[config.mk]
export PLATFORM = ihp-sg13g2
export DESIGN_NAME = cnt_reg_bank
export DESIGN_NICKNAME = d
export VERILOG_FILES = /design/src/rtl/cnt_reg_bank.sv
export SDC_FILE = /design/constraint.sdc
export NUM_CORES = 1
export LEC_CHECK = 0
export BUFFER_PORTS_ARGS = -buffer_cell sg13g2_buf_4
export CORE_MARGIN = 20
export CORE_UTILIZATION = 30
export CTS_BUF_LIST = sg13g2_buf_8
export CTS_CLUSTER_SIZE = 7
export DETAILED_ROUTE_END_ITERATION = 16
export PLACE_DENSITY = 0.62
export SYNTH_ARGS = -nofsm -noshare
export SYNTH_HDL_FRONTEND = slang
export SYNTH_SLANG_ARGS = --single-unit
[constraint.sdc]
create_clock -name clk -period 2.05 [get_ports clk]
set_input_delay 0.3075 -clock clk [delete_from_list [all_inputs] [get_ports clk]]
set_output_delay 0.3075 -clock clk [all_outputs]
set_load 0.005 [all_outputs]
[src/rtl/cnt_reg_bank.sv]
// Host register bank for the multi-channel counter array: enables, load strobes,
// load values, sticky wrap status with mask and interrupt, and a registered read port.
module cnt_reg_bank #(
   parameter int N8  = 1,
   parameter int N32 = 1
) (
   input  logic              clk,
   input  logic              xrst,
   input  logic              cs,
   input  logic              rw,
   input  logic [7:0]        addr,
   input  logic [31:0]       wdata,
   output logic [31:0]       rdata,
   output logic              rvalid,
   output logic [N8-1:0]     en8,
   output logic [N8-1:0]     ld8,
   output logic [8*N8-1:0]   val8,
   input  logic [8*N8-1:0]   cnt8,
   output logic [N32-1:0]    en32,
   input  logic [32*N32-1:0] cnt32,
   output logic              irq
);

   localparam logic [15:0] M8        = 16'((32'd1 << N8) - 32'd1);
   localparam logic [15:0] M32       = 16'((32'd1 << N32) - 32'd1);
   localparam logic [31:0] STAT_BITS = {M32, M8};

   logic              wr;
   logic              rd;
   logic [31:0]       status;
   logic [31:0]       mask;
   logic [31:0]       wrap;
   logic [31:0]       rd_data;
   logic [8*N8-1:0]   prev_cnt8;
   logic [N8-1:0]     prev_en8;
   logic [N8-1:0]     prev_ld8;
   logic [32*N32-1:0] prev_cnt32;
   logic [N32-1:0]    prev_en32;

   assign wr = cs & rw;
   assign rd = cs & ~rw;

   // A wrap is all-ones to zero while enabled; a load that lands on zero is excluded.
   always_comb begin
      wrap = '0;
      for (int i = 0; i < N8; i++)
         wrap[i] = (prev_cnt8[8*i +: 8] == 8'hFF) && (cnt8[8*i +: 8] == 8'h00) &&
                   prev_en8[i] && !prev_ld8[i];
      for (int j = 0; j < N32; j++)
         wrap[16+j] = (prev_cnt32[32*j +: 32] == 32'hFFFF_FFFF) &&
                      (cnt32[32*j +: 32] == 32'h0) && prev_en32[j];
   end

   always_comb begin
      rd_data = '0;
      case (addr)
         8'h00: rd_data[N8-1:0]  = en8;
         8'h02: rd_data[N32-1:0] = en32;
         8'h04, 8'h05, 8'h06, 8'h07: begin
            for (int c = 0; c < N8; c++)
               if (addr == 8'(4 + c/4)) rd_data[8*(c%4) +: 8] = val8[8*c +: 8];
         end
         8'h08: rd_data = status;
         8'h09: rd_data = mask;
         default: begin
            for (int i = 0; i < N8; i++)
               if (addr == 8'(16 + i)) rd_data = {24'h0, cnt8[8*i +: 8]};
            for (int j = 0; j < N32; j++)
               if (addr == 8'(32 + j)) rd_data = cnt32[32*j +: 32];
         end
      endcase
   end

   always_ff @(posedge clk or negedge xrst) begin
      if (!xrst) begin
         en8        <= '0;
         ld8        <= '0;
         val8       <= '0;
         en32       <= '0;
         mask       <= '0;
         status     <= '0;
         irq        <= 1'b0;
         rdata      <= '0;
         rvalid     <= 1'b0;
         prev_cnt8  <= '0;
         prev_en8   <= '0;
         prev_ld8   <= '0;
         prev_cnt32 <= '0;
         prev_en32  <= '0;
      end else begin
         prev_cnt8  <= cnt8;
         prev_en8   <= en8;
         prev_ld8   <= ld8;
         prev_cnt32 <= cnt32;
         prev_en32  <= en32;
         rvalid     <= rd;
         if (rd) rdata <= rd_data;
         ld8 <= (wr && addr == 8'h01) ? wdata[N8-1:0] : '0;
         if (wr) begin
            case (addr)
               8'h00:   en8  <= wdata[N8-1:0];
               8'h02:   en32 <= wdata[N32-1:0];
               8'h09:   mask <= wdata & STAT_BITS;
               default: ;
            endcase
         end
         for (int c = 0; c < N8; c++)
            if (wr && addr == 8'(4 + c/4)) val8[8*c +: 8] <= wdata[8*(c%4) +: 8];
         // Set is applied after the clear so a simultaneous wrap keeps the bit.
         status <= (status & ~((wr && addr == 8'h08) ? wdata : 32'h0)) | wrap;
         irq    <= |(status & mask);
      end
   end

endmodule
==> metrics, run 1 <==
placed cells 560; Post-Syn Area per Cell 21.7 um2; via count 3776; number of global-route vias before repair 4171; IO Pins 129; Setup crit end kind flip-flop; die height 211 um; clock latency on the worst-skew pair 0.29 ns; core area 28300 um2; max-fanout violation count 1; die area 44300 um2; post-CTS sizing 0; Unique masters post-synth 29; outcome finished, violations left; FF-to-FF End status[16]; DP HPWL 17100 um; static leakage 1110 nW; WHS 0.106 ns; Crit path arrival time 1.63 ns; Root Driver buf_8; area grow syn2layout 36.3%; CTS tree done; Seq/Total Area, Yosys 68.5%; initial antenna violation count 0; CP Class input port to flip-flop; Post-Synthesis Net Count 486; WL final 21200 um; Worst Hold Path Cells 1; crit path time final 1.47 ns; final-report setup violation count 0; Mapped Area 8720 um2; Cells after Synth 402; CTS H-tree depth 5; Fin Setup TNS 0 ns; f_max 679 MHz; hold path endpoint prev_cnt8[1]; chip width 211 um; Slew @ Worst Pin 0.457 ns; most frequent cells in the layout 128 x buf_4, 122 x dfrbpq_1, 49 x inv_1, 49 x buf_8, 39 x buf_1; fin. max-slew vios 0; Tcrit/Tclk final 71.8%; post-route ant nets 0; non-filler cells, final 615; routed len/inst 34.5 um; Vias/cell 6.14; Reg2Reg Depth 5; CTS Buf Count 49; Cell Pwr Density 504 nW/um2; port buffer count 128; GRT Total Usage 6.48%; Main synth FF type dfrbpq_1; Longest Clk Path Bufs 3; pin count of the biggest net entering global routing 17; first-pass GRT wire length 31600 um; slew margin rel. 81.8%; filler instances 1715; RSZ-0062 raised after global routing no; maximum VDD drop 4.74 mV; Row Count 44; Yosys reg bits 122; CP Data Required Time 2.21 ns; gp weighted congestion 0.545; clk_skew 0.00515 ns; Overflow after GRT 0; share of layout cells above drive strength 1 31.2%; # DRC 0; tap cell count 0; failing checks fanout limit; Starting Density 30.9%; yosys warns 1; FF-to-FF Start prev_cnt32[26]; clock sink total 122; Final Cell Area 11900 um2; Hold WC Path Type input port to flip-flop; max_cap viols 0; setup repair bufs after CTS 0; Reg clk slew, reported paths 0.02 ns; Cell Area, Placed 10700 um2; Final Hold Vio Count 0; CTS Hold Bufs 0; fin nets 695; CP Max Fanout 8; drt first pass iters 4; # diodes 0; 1st-iter DRT viols 223; worst hold start cnt8[1]; most common cell after layout, fill and taps aside buf_4; startpoint types input port; reg2reg setup slack 1.07 ns
final cells by class:
cell class / count / area [um2] / area share [%]
clock buffer: 49 / 1160 / 9.72
clock inverter: 6 / 32.7 / 0.275
inverter: 43 / 234 / 1.97
multi-input combinational: 221 / 2290 / 19.2
sequential: 122 / 5980 / 50.3
timing repair buffer: 174 / 2200 / 18.5
worst max-delay path, stage by stage:
cell	delay, ns
buf_4	0.06
nor4_1	0.30
nand2_2	0.14
nor4_2	0.38
buf_2	0.23
a22oi_1	0.10
o21ai_1	0.11
where the power goes:
part	internal [mW]	total, mW	switching [mW]
clock network	1.75	2.55	0.800
registers	3.19	3.21	0.0184
logic	0.113	0.226	0.113
total	5.06	5.99	0.931
metrics by stage:
step	setup slack [ns]	power, mW	util (%)
after detailed placement	0.265	3.46	37.9
after global placement	0.343	3.45	37.9
after CTS	0.590	6.02	42.1
after floorplan	0.716	3.28	-
final	0.578	5.99	42.1
after global routing	0.458	6.16	42.1
sequential cells by signal (all words and copies together), names as in the netlist:
register,flops
en32,1
en8,1
irq,1
ld8,1
mask,2
prev_cnt32,32
prev_cnt8,8
prev_en32,1
prev_en8,1
prev_ld8,1
rdata,32
rvalid,1
status,32
val8,8
cells in the mapped netlist (all sizes together), types with 5 or more instances:
master | count | area [um2]
nor3 | 5 | 67.1
a21oi | 35 | 318
a22oi | 32 | 347
o21ai | 32 | 290
nor4 | 15 | 185
mux2 | 13 | 238
dfrbpq | 122 | 5980
nand2 | 39 | 290
nor2b | 5 | 45.4
nand4 | 13 | 142
buf | 16 | 225
a221oi | 8 | 116
inv | 43 | 234
nor2 | 8 | 58.1
kinds of logic after synthesis:
| logic type | synth area share, % |
|---|---|
| AND/OR/NAND/NOR | 11.1 |
| flip-flops | 68.5 |
| multiplexers | 2.73 |
| buffers and inverters | 5.26 |
| AO/OA/AOI/OAI | 12.4 |
how the worst max path moves through the flow:
stage / cells past startpoint / from / slack, ns / endpoint
floorplan: 7 / addr[1] / 0.72 / rdata[10]
global placement: 7 / addr[6] / 0.34 / rdata[19]
detailed placement: 7 / addr[6] / 0.26 / rdata[17]
CTS: 7 / addr[6] / 0.59 / rdata[17]
global route: 7 / addr[6] / 0.46 / rdata[18]
finish: 7 / addr[6] / 0.58 / rdata[17]
per-layer routing:
| layer | up-vias | track usage (%) | wire, um |
|---|---|---|---|
| Metal1 | 1963 | - | - |
| Metal2 | 1755 | 15.6 | 11200 |
| Metal4 | 0 | 0.109 | 355 |
| Metal3 | 58 | 10.8 | 9720 |
| Metal5 | - | 0 | 0 |
(Power assumes the default switching activity.)
==> run 2, diff against run 1 <==
==> constraint.sdc (replaced) <==
create_clock -name clk -period 1.45 [get_ports clk]
set_input_delay 0.2175 -clock clk [delete_from_list [all_inputs] [get_ports clk]]
set_output_delay 0.2175 -clock clk [all_outputs]
set_load 0.005 [all_outputs]
==> metrics, run 2 (same netlist as run 1, synthesis figures left out) <==
max-fanout violation count 1 (unchanged); clock latency on the worst-skew pair 0.30 ns (was 0.29 ns); chip width 211 um (unchanged); Vias/cell 6.00 (was 6.14); pin count of the biggest net entering global routing 17 (unchanged); die height 211 um (unchanged); Cell Area, Placed 10800 um2 (was 10700 um2); Final Hold Vio Count 0 (unchanged); CTS tree done (unchanged); tap cell count 0 (unchanged); Root Driver buf_8 (unchanged); GR Util Metal2 15.7% (was 15.6%); GRT Total Usage 6.53% (was 6.48%); crit path time final 1.22 ns; CP max stage cell dlygate4sd3_1 (was nor4_2); area grow syn2layout 44.0% (was 36.3%); outcome finished, violations left (unchanged); share of layout cells above drive strength 1 30.0% (was 31.2%); clk_skew 0.00352 ns (was 0.00515 ns); startpoint types input port (unchanged); Final Core Density 44.4% (was 42.1%); number of global-route vias before repair 4229 (was 4171); CP Cell Sequence dlygate4sd3_1, buf_4, nor4_1, nand4_1, nor3_1, nand4_1, nand2b_1 (was buf_4, nor4_1, nand2_2, nor4_2, buf_2, a22oi_1, o21ai_1); RSZ-0062 raised after global routing no (unchanged); Final Cell Area 12600 um2 (was 11900 um2); Power, Total 8.55 mW (was 5.99 mW); Crit path top cell by count nand4_1; Metal3 global-route usage 10.9% (was 10.8%); setup repair bufs after CTS 0 (unchanged); Hold WC Path Type input port to flip-flop (unchanged); Metal3 routed WL 9860 um (was 9720 um); most common cell after layout, fill and taps aside buf_4 (unchanged); via count 3933 (was 3776); max_cap viols 0 (unchanged); Metal4 global-route usage 0% (was 0.109%); 1st-iter DRT viols 147 (was 223); routed len/inst 33.4 um (was 34.5 um); CTS H-tree depth 5 (unchanged); Regs by FF count prev_cnt32 (32), rdata (32), status (32) (unchanged); clock sink total 122 (unchanged); fin. max-slew vios 0 (unchanged); Longest Clk Path Bufs 3 (unchanged); Reg clk slew, reported paths 0.02 ns (about the same); Row Count 44 (unchanged); gp weighted congestion 0.544 (was 0.545); IO Pins 129 (unchanged); Fin Setup TNS 0 ns (unchanged); Setup crit end kind flip-flop (unchanged); final-report setup violation count 0 (unchanged); fin nets 736 (was 695); most frequent cells in the layout 129 x buf_4, 122 x dfrbpq_1, 53 x buf_8 (was 128 x buf_4, 122 x dfrbpq_1, 49 x inv_1, 49 x buf_8, 39 x buf_1); DP HPWL 17200 um (was 17100 um); CP Data Required Time 1.62 ns (was 2.21 ns); Max stage delay on crit path 0.37 ns (was 0.38 ns); CTS Buf Count 49 (unchanged); Overflow after GRT 0 (unchanged); Crit path arrival time 1.40 ns (was 1.63 ns); port buffer count 128 (unchanged); core area 28300 um2 (unchanged); initial antenna violation count 0 (unchanged); maximum VDD drop 11.5 mV (was 4.74 mV); Starting Density 30.9% (unchanged); static leakage 1090 nW (was 1110 nW); failing checks fanout limit (unchanged); CP Max Fanout 3 (was 8); WL Metal2 11600 um (was 11200 um); Slew @ Worst Pin 0.298 ns (was 0.457 ns); Tcrit/Tclk final 84.3%; CP Class input port to flip-flop (unchanged); Metal4 routed WL 415 um (was 355 um); f_max 818 MHz; filler instances 1652 (was 1715); post-route ant nets 0 (unchanged); slew margin rel. 88.1% (was 81.8%); # DRC 0 (unchanged); drt first pass iters 4 (unchanged); # diodes 0 (unchanged); die area 44300 um2 (unchanged); WL final 21900 um (was 21200 um); Cell Pwr Density 681 nW/um2 (was 504 nW/um2); post-CTS sizing 0 (unchanged); GR peak layer Metal2 (unchanged); first-pass GRT wire length 31900 um (was 31600 um)
-- run 2: changes by cell type in the layout (fill, tap and decap cells not counted), sizes merged --
cell,change
dlygate4sd3,+33
buf,+8
-- run 2: per-stage QoR --
step	cells	worst slack (ns)	hold slack, ns
after floorplan	402	0.206	0.200
after global placement	568	0.107	0.210
after detailed placement	568	0.0255	0.209
after CTS	623	0.319	0.00230
after global routing	656	0.158	0.000443
final	656	0.227	0.0251
-- run 2: final timing paths --
check                      slack (ns)  depth (start not counted)            end            from
max                              0.23                          7     status[16]       cnt32[16]
min                              0.03                          1  prev_cnt32[6]        cnt32[6]
max reg2reg                      0.48                          5     status[16]  prev_cnt32[26]
min reg2reg                      0.21                          0       prev_ld8             ld8
max in group asynchronous        0.81                          3           en32            xrst
min in group asynchronous        0.14                          1      status[9]            xrst
-- run 2: layer usage --
metal	up-vias	share of wire, %
Metal2	1811	53
Metal3	71	45
Metal5	-	0
Metal4	0	1.9
Metal1	2051	-
-- run 2: layout make-up --
cell class | count | area, um2 | share of cell area, %
flip-flops and latches | 122 | 5980 | 47.6
repair buffers | 215 | 2870 | 22.9
multi-input cells | 221 | 2290 | 18.2
clock buffers | 49 | 1160 | 9.20
inverters | 43 | 234 | 1.86
clock inverters | 6 | 32.7 | 0.260
-- run 2: worst max-delay path: cells and delay by family --
family / cells / cell delay [ns]
and+or+nand+nor: 5 / 0.71
buffers and inverters: 2 / 0.46
-- run 2: power breakdown --
| part | internal [mW] | switching [mW] | total, mW |
|---|---|---|---|
| clock network | 2.48 | 1.15 | 3.63 |
| registers | 4.51 | 0.0258 | 4.54 |
| logic | 0.210 | 0.173 | 0.383 |
-- run 2: what timing repair did --
item,4_1_cts,5_1_grt
endpoints found under the setup margin,0,0
endpoints found under the hold margin,0,33
hold buffers,0,33
==> run 3, diff against run 2 <==
--- a/config.mk
+++ b/config.mk
@@ -11,7 +11,7 @@
 export CTS_BUF_LIST = sg13g2_buf_8
 export CTS_CLUSTER_SIZE = 7
 export DETAILED_ROUTE_END_ITERATION = 16
-export PLACE_DENSITY = 0.62
+export PLACE_DENSITY = 0.63
 export SYNTH_ARGS = -nofsm -noshare
 export SYNTH_HDL_FRONTEND = slang
 export SYNTH_SLANG_ARGS = --single-unit
==> constraint.sdc (replaced) <==
create_clock -name clk -period 1.05 [get_ports clk]
set_input_delay 0.1575 -clock clk [delete_from_list [all_inputs] [get_ports clk]]
set_output_delay 0.1575 -clock clk [all_outputs]
set_load 0.005 [all_outputs]
==> metrics, run 3 (same netlist as run 1, synthesis figures left out) <==
outcome finished, violations left (unchanged); failing checks fanout limit (unchanged); CP max stage cell or4_1 (was dlygate4sd3_1); highest metal used Metal5 (was Metal4); clock sink total 122 (unchanged); via count 4164 (was 3933); CTS H-tree depth 5 (unchanged); CP Class input port to flip-flop (unchanged); Tcrit/Tclk final 97.5%; Reg power frac 52.6% (was 53.1%); WL Metal2 12100 um (was 11600 um); chip width 211 um (unchanged); # DRC 0 (unchanged); CP Cell Sequence buf_4, or4_1, nand3b_1, nor3_2, buf_8, buf_8, a22oi_1, o21ai_1 (was dlygate4sd3_1, buf_4, nor4_1, nand4_1, nor3_1, nand4_1, nand2b_1); WL final 22200 um (was 21900 um); most frequent cells in the layout 129 x buf_4, 122 x dfrbpq_1, 62 x buf_8, 62 x dlygate4sd3_1, 55 x buf_1 (was 129 x buf_4, 122 x dfrbpq_1, 53 x buf_8); maximum VDD drop 29.3 mV (was 11.5 mV); number of global-route vias before repair 4499 (was 4229); 1st-iter DRT viols 282 (was 147); Hold WC Path Type input port to flip-flop (unchanged); CTS Buf Count 49 (unchanged); clock latency on the worst-skew pair 0.30 ns (about the same); fin. max-slew vios 0 (unchanged); placed cells 602 (was 568); fin nets 801 (was 736); Metal3 routed WL 9790 um (was 9860 um); # diodes 0 (unchanged); port buffer count 128 (unchanged); startpoint types input port (unchanged); Crit path top cell by count buf_8 (was nand4_1); Reg2Reg Depth 5 (unchanged); RSZ-0062 raised after global routing yes (was no); critical path capture point rdata[28] (was status[16]); final-report setup violation count 0 (unchanged); FF-to-FF End status[0] (was status[16]); max_cap viols 0 (unchanged); drt first pass iters 6 (was 4); initial antenna violation count 0 (unchanged); gp weighted congestion 0.545 (was 0.544); Power, Total 11.9 mW (was 8.55 mW); Starting Density 30.9% (unchanged); Overflow after GRT 0 (unchanged); Vias/cell 5.78 (was 6.00); IO Pins 129 (unchanged); WHS 0.0267 ns (was 0.0251 ns); Root Driver buf_8 (unchanged); routed len/inst 30.9 um (was 33.4 um); Crit path arrival time 1.19 ns (was 1.40 ns); Max stage delay on crit path 0.22 ns (was 0.37 ns); Cell Area, Placed 11300 um2 (was 10800 um2); Cell Pwr Density 877 nW/um2 (was 681 nW/um2); DP HPWL 17300 um (was 17200 um); Row Count 44 (unchanged); reg2reg setup slack 0.08 ns (was 0.48 ns); crit path time final 1.02 ns; Slew @ Worst Pin 0.239 ns (was 0.298 ns); first-pass GRT wire length 33300 um (was 31900 um); Final Hold Vio Count 0 (unchanged); die area 44300 um2 (unchanged); Critical Path Start addr[6] (was cnt32[16]); die height 211 um (unchanged); core area 28300 um2 (unchanged); slew margin rel. 90.5% (was 88.1%); CTS tree done (unchanged); GRT Total Usage 6.73% (was 6.53%); most common cell after layout, fill and taps aside buf_4 (unchanged); Reg clk slew, reported paths 0.02 ns (about the same); max-fanout violation count 1 (unchanged); static leakage 1040 nW (was 1090 nW); Longest Clk Path Bufs 3 (unchanged); FF-to-FF Start prev_cnt8[2] (was prev_cnt32[26]); f_max 977 MHz; CP Data Required Time 1.22 ns (was 1.62 ns); share of layout cells above drive strength 1 31.6% (was 30.0%); Regs by FF count prev_cnt32 (32), rdata (32), status (32) (unchanged); Gate power share 5.4% (was 4.5%); non-filler cells, final 721 (was 656); Metal4 routed WL 333 um (was 415 um); post-route ant nets 0 (unchanged); pin count of the biggest net entering global routing 17 (unchanged); Fin Setup TNS 0 ns (unchanged); Final Cell Area 13600 um2 (was 12600 um2); tap cell count 0 (unchanged); Int Power 10.0 mW (was 7.20 mW); CP Max Fanout 8 (was 3); Setup crit end kind flip-flop (unchanged); area grow syn2layout 55.8% (was 44.0%); worst hold start cnt32[16] (was cnt32[6]); Psw 1.88 mW (was 1.35 mW); Clock power frac 42.0% (was 42.4%); clk_skew 0.00321 ns (was 0.00352 ns); sw frac 15.8% (about the same)
-- run 3: power by group through the flow --
stage	clock (mW)	combinational (mW)	sequential (mW)
floorplan	0	0.0954	6.30
detailed placement	0	0.490	6.31
global placement	0	0.482	6.31
global route	5.28	0.694	6.27
CTS	5.05	0.627	6.27
finish	5.00	0.643	6.27
-- run 3: worst min path at each step --
stage	endpoint	cells past startpoint
after floorplan	prev_cnt32[0]	0
after global placement	prev_ld8	0
after detailed placement	prev_ld8	0
after CTS	status[4]	2
after global routing	prev_cnt32[11]	2
final	prev_cnt32[16]	2
-- run 3: critical path, delay by kind of cell --
family	cells	cell delay, ns
AO/OA/AOI/OAI	2	0.17
buffers and inverters	3	0.28
AND/OR/NAND/NOR	3	0.58
-- run 3: layout make-up --
cell class / instances / area [um2]
Clock buffer: 49 / 1160
Clock inverter: 6 / 32.7
Fill cell: 1587 / 14700
Inverter: 43 / 234
Multi-Input combinational cell: 221 / 2370
Sequential cell: 122 / 5980
Timing Repair Buffer: 280 / 3820
-- run 3: metal layers --
metal / GRT usage [%] / vias to the layer above
Metal1: - / 2175
Metal2: 16.8 / 1916
Metal3: 10.8 / 71
Metal4: 0 / 2
Metal5: 0 / -
-- run 3: per-stage QoR --
step | setup WS [ns] | utilization [%]
4_1_cts | 0.0140 | 47.5
2_1_floorplan | -0.131 | -
3_5_place_dp | -0.286 | 40.0
5_1_grt | -0.0162 | 48.1
3_3_place_gp | -0.184 | 40.0
6_report | 0.0268 | 48.1
-- run 3: timing repair --
action / in CTS / in global routing
setup buffers: 0 / 2
setup endpoints to repair: 1 / 9
hold buffers: 56 / 6
pin swaps: 0 / 5
cloned: 0 / 0
gates resized for setup: 1 / 6
hold endpoints to repair: 56 / 6
